**config.mk**
```make
export PLATFORM = asap7
export DESIGN_NAME = rr_burst_sched
export DESIGN_NICKNAME = d
export VERILOG_FILES = /design/src/rtl/rr_burst_sched.sv
export SDC_FILE = /design/constraint.sdc
export NUM_CORES = 1
export LEC_CHECK = 0
export ABC_CLOCK_PERIOD_IN_PS = 1060
export BUFFER_PORTS_ARGS = -buffer_cell BUFx2_ASAP7_75t_R
export CAP_MARGIN = 20
export CORE_MARGIN = 2
export CORE_UTILIZATION = 40
export CORNER = WC
export DETAILED_ROUTE_END_ITERATION = 10
export GPL_ROUTABILITY_DRIVEN = 0
export REMOVE_ABC_BUFFERS = 1
export SKIP_LAST_GASP = 1
export SYNTH_ARGS = -nofsm -noshare
export SYNTH_HDL_FRONTEND = slang
export SYNTH_SLANG_ARGS = --single-unit
```
**constraint.sdc**
```tcl
# times in ps, capacitances in fF
create_clock -name clk -period 1060 [get_ports clk]
set_clock_uncertainty 20 [all_clocks]
set_input_delay 53 -clock clk [delete_from_list [all_inputs] [get_ports clk]]
set_output_delay 53 -clock clk [all_outputs]
set_load 2 [all_outputs]
```
**src/rtl/rr_burst_sched.sv**
```systemverilog
`default_nettype none
// +-----------------------------------------------------------------------------
// | rr_burst_sched : round-robin burst scheduler, grant held until last/abort
// | Optional hold limit: define RR_SCHED_HOLD_LIMIT_EN.   Revision: 1.0
// +-----------------------------------------------------------------------------
module rr_burst_sched #(
  parameter int N       = 16,
  parameter int IDW     = 4,
  parameter int MAXHOLD = 8
) (
  input  logic           clk,
  input  logic           rst,
  input  logic [N-1:0]   req,
  input  logic [N-1:0]   last,
  input  logic           beat,
  output logic [N-1:0]   gnt,
  output logic [IDW-1:0] gnt_id,
  output logic           gnt_vld,
  output logic           ovr
);

  typedef enum logic [0:0] {
    IDLE = 1'b0,
    BUSY = 1'b1
  } state_t;

  localparam logic [N-1:0] ONE_HOT0 = {{(N-1){1'b0}}, 1'b1};

  generate
    if (N < 2 || N > 16 || IDW != $clog2(N) || MAXHOLD < 1 || MAXHOLD > 255) begin : g_bad_param
      $error("rr_burst_sched: parameter out of range");
    end
  endgenerate

  state_t         r_state;
  logic [IDW-1:0] r_ptr;
  logic           w_sel_found;
  logic [IDW-1:0] w_sel_id;
  logic [IDW:0]   w_idx;
  logic [IDW-1:0] w_next_ptr;
  logic           w_own_req;
  logic           w_own_done;
  logic           w_release;

  // Rotating search starting at r_ptr; the first set request wins.
  always_comb begin
    w_sel_found = 1'b0;
    w_sel_id    = '0;
    w_idx       = '0;
    for (int i = 0; i < N; i++) begin
      w_idx = {1'b0, r_ptr} + (IDW+1)'(i);
      if (w_idx >= (IDW+1)'(N)) begin
        w_idx = w_idx - (IDW+1)'(N);
      end
      if (!w_sel_found && req[w_idx[IDW-1:0]]) begin
        w_sel_found = 1'b1;
        w_sel_id    = w_idx[IDW-1:0];
      end
    end
  end

  // gnt_id doubles as the owner register while BUSY.
  assign w_own_req  = req[gnt_id];
  assign w_own_done = beat & last[gnt_id];
  assign w_next_ptr = (gnt_id == IDW'(N-1)) ? '0 : gnt_id + 1'b1;

`ifdef RR_SCHED_HOLD_LIMIT_EN
  localparam int CNT_W = $clog2(MAXHOLD + 1);

  logic [CNT_W-1:0] r_cnt;
  logic             w_force;

  // Forced release only when neither abort nor normal release applies.
  assign w_force   = w_own_req & ~w_own_done & beat & (r_cnt == CNT_W'(MAXHOLD - 1));
  assign w_release = ~w_own_req | w_own_done | w_force;
`else
  assign w_release = ~w_own_req | w_own_done;
  assign ovr       = 1'b0;
`endif

  always_ff @(posedge clk) begin
    if (rst) begin
      r_state <= IDLE;
      r_ptr   <= '0;
      gnt     <= '0;
      gnt_id  <= '0;
      gnt_vld <= 1'b0;
`ifdef RR_SCHED_HOLD_LIMIT_EN
      r_cnt   <= '0;
      ovr     <= 1'b0;
`endif
    end else begin
`ifdef RR_SCHED_HOLD_LIMIT_EN
      ovr <= 1'b0;
`endif
      case (r_state)
        IDLE: begin
          if (w_sel_found) begin
            r_state <= BUSY;
            gnt     <= ONE_HOT0 << w_sel_id;
            gnt_id  <= w_sel_id;
            gnt_vld <= 1'b1;
`ifdef RR_SCHED_HOLD_LIMIT_EN
            r_cnt   <= '0;
`endif
          end
        end
        BUSY: begin
          if (w_release) begin
            r_state <= IDLE;
            r_ptr   <= w_next_ptr;
            gnt     <= '0;
            gnt_id  <= '0;
            gnt_vld <= 1'b0;
`ifdef RR_SCHED_HOLD_LIMIT_EN
            ovr     <= w_force;
          end else if (beat) begin
            r_cnt   <= r_cnt + 1'b1;
`endif
          end
        end
        default: r_state <= IDLE;
      endcase
    end
  end

endmodule
`default_nettype wire

```
==> key figures <==
Run status
  – Status: completed

GRT
  – GRT overflow: 0
  – Largest net degree at the start of global routing: 64
  – First-pass GRT wire length: 2.33 mm
  – GRT Overall Usage: 0.0672
  – Vias in the first global route: 4535

Critical path
  – Kind of critical path: flip-flop to flip-flop
  – Startpoint types: flip-flop
  – R2R Path Start: r_ptr[1]
  – Critical Path RT: 1095 ps
  – Critical Path End Type: flip-flop
  – Reg2Reg Capture Point: gnt[1]
  – Worst R2R Path Depth: 12
  – Worst-path fanout max: 63
  – Flop2flop setup slack: 124 ps
  – CP Launch Point: r_ptr[1]
  – Data arrival, critical path: 971 ps

Logic synthesis
  – Yosys top cell by area: DFFHQNx1
  – Cells after Synth: 538
  – Register area share after synthesis: 0.131
  – Yosys cell types: 40
  – Synth Flop Type: DFFHQNx1
  – Async SR Flop Fraction: 0
  – Synthesized area per cell: 0.108 um2
  – Synthesized flop and latch total: 26
  – Top-area cell type share of the netlist area: 0.131
  – Mapped Area: 57.9 um2
  – Most frequent cells after synthesis: INVx1 (57), OA211x2 (57), OR3x1 (55)
  – Area contributors post-synth: DFFHQNx1 (13%), OA211x2 (11%), OR3x1 (8.3%), NAND2x1 (7.3%), AO21x1 (5.3%)
  – Syn. warnings: 1

Clock tree
  – Clk root buf: BUFx4
  – Clock sink total: 26
  – Cts-stage hold buffer count: 0
  – Clock latency on the worst-skew pair: 78 ps
  – Clk slew on worst S/H paths: 40 ps
  – Post-CTS sizing: 0
  – Clock Path Buffers: 2
  – Num CTS Buffers: 3
  – Htree depth: 1
  – CTS tree: built
  – Post-CTS setup buffer count: 0

Placed design
  – Cells after DPL: 646
  – Hpwl dp: 1.25 mm
  – # port buffers: 55

Min path
  – Hold path start: rst
  – Hold Crit Class: primary input to flip-flop
  – Hold depth: 3
  – Hold Path End: gnt[11]

STA
  – Count of final hold-check violations: 0
  – Tmin final: 936 ps
  – Tcrit/Tclk final: 0.883
  – RSZ-0062 raised after global routing: false
  – Worst slew pin tran: 194 ps
  – Peak Freq: 1.07 GHz
  – Setup violators final: 0
  – Slew HR: 0.392
  – TNS Setup: 0 ps
  – Pins over their slew limit: 0

Cells and area
  – Reg area: 7.63 um2
  – Share of cells above drive strength 1: 0.385
  – Final net count: 600
  – Fillers: 760
  – Post-route insts no fill: 650
  – Antenna cells: 0
  – Layout Area Growth over Synthesis: 6.75%
  – Multi-input logic area: 44.1 um2

Detailed routing
  – Vias: 5190
  – Routed wire per std cell: 2.33 um
  – Antenna viol nets, final: 0
  – M3 wire length: 735 um
  – Vias per inst: 7.98
  – # DRC: 0
  – WL final: 1.52 mm
  – DR iter-0 viols: 165
  – Wire length on M2: 579 um
  – DR WL M4: 162 um
  – Drt pass-1 iters: 3

Die
  – Starting Density: 0.418
  – Rows: 43
  – IO Count: 57
  – Die width: 16.0 um
  – DIE AREA: 257 um2
  – Vert. Die Dim: 16.0 um
  – Core area: 139 um2

Flow run
  – MaxCap Viol Count: 0
## through the flow
stage	hold WS (ps)	util	cell area (um2)	worst slack, ps
floorplan	54.7	-	54.3	-67.9
global placement	57.2	0.443	61.3	164
CTS	8.56	0.446	61.8	148
finish	8.88	0.446	61.8	124
global route	9.44	0.446	61.8	109
detailed placement	58.3	0.443	61.3	153
## cell type report
cell class              instances  share of cell area
repair buffers                 61              0.0734
tie cells                       1            0.000708
multi-input cells             415               0.715
inverters                      57              0.0404
flip-flops and latches         26               0.123
clock buffers                   4             0.00685
well taps                      86              0.0406
## critical path: stages, from the launching register on
cell and delay (ps):
DFFHQNx3 134, BUFx6f 77, NAND2x1 36, OA211x2 78, OA33x2 67, OA211x2 79, OA21x2 47, AND4x2 49
AND2x2 45, OA211x2 56, OR4x1 96, OR3x1 72, OAI22x1 26
## metal layers
metal | track usage | share of wire | up-vias
M4 | 0.0193 | 0.11 | 28
M3 | 0.138 | 0.48 | 364
M1 | - | - | 2023
M5 | 0.0109 | 0.026 | 0
M7 | 0 | 0 | -
M2 | 0.155 | 0.38 | 2775
M6 | 0 | 0 | 0
## sequential cells by signal, indices dropped and copies added, names as in the netlist
register	flops
gnt_vld	1
gnt_id	4
r_state	1
r_ptr	4
gnt	16
## layout by cell type, fill, tap and decap left out, drive strengths merged, types with 12 or more instances in the layout
master | netlist | layout
BUF | 39 | 65
INV | 57 | 57
OA211 | 57 | 57
OR3 | 55 | 55
NAND2 | 48 | 48
AO21 | 35 | 35
AND2 | 30 | 30
AND3 | 26 | 26
OA21 | 26 | 26
DFFHQN | 26 | 26
OR2 | 14 | 14
OAI21 | 14 | 14
AND4 | 14 | 14
XNOR2 | 12 | 12
## logic make-up after synthesis
kind of cell,synth area share
flip-flops,0.131
buffers and inverters,0.105
AO/OA/AOI/OAI,0.373
AND/OR/NAND/NOR,0.351
other,0.000756
XOR/XNOR,0.0391
## worst max-delay path by stage
stage | end | slack (ps) | cells past startpoint
2_1_floorplan | gnt[1] | -68 | 11
3_3_place_gp | gnt[1] | 164 | 12
3_5_place_dp | gnt[1] | 153 | 12
4_1_cts | gnt[1] | 148 | 12
5_1_grt | gnt[0] | 109 | 12
6_report | gnt[1] | 124 | 12
Power is not shown: default switching activity piles up to over one toggle a cycle in this logic, so the estimate is an artifact.
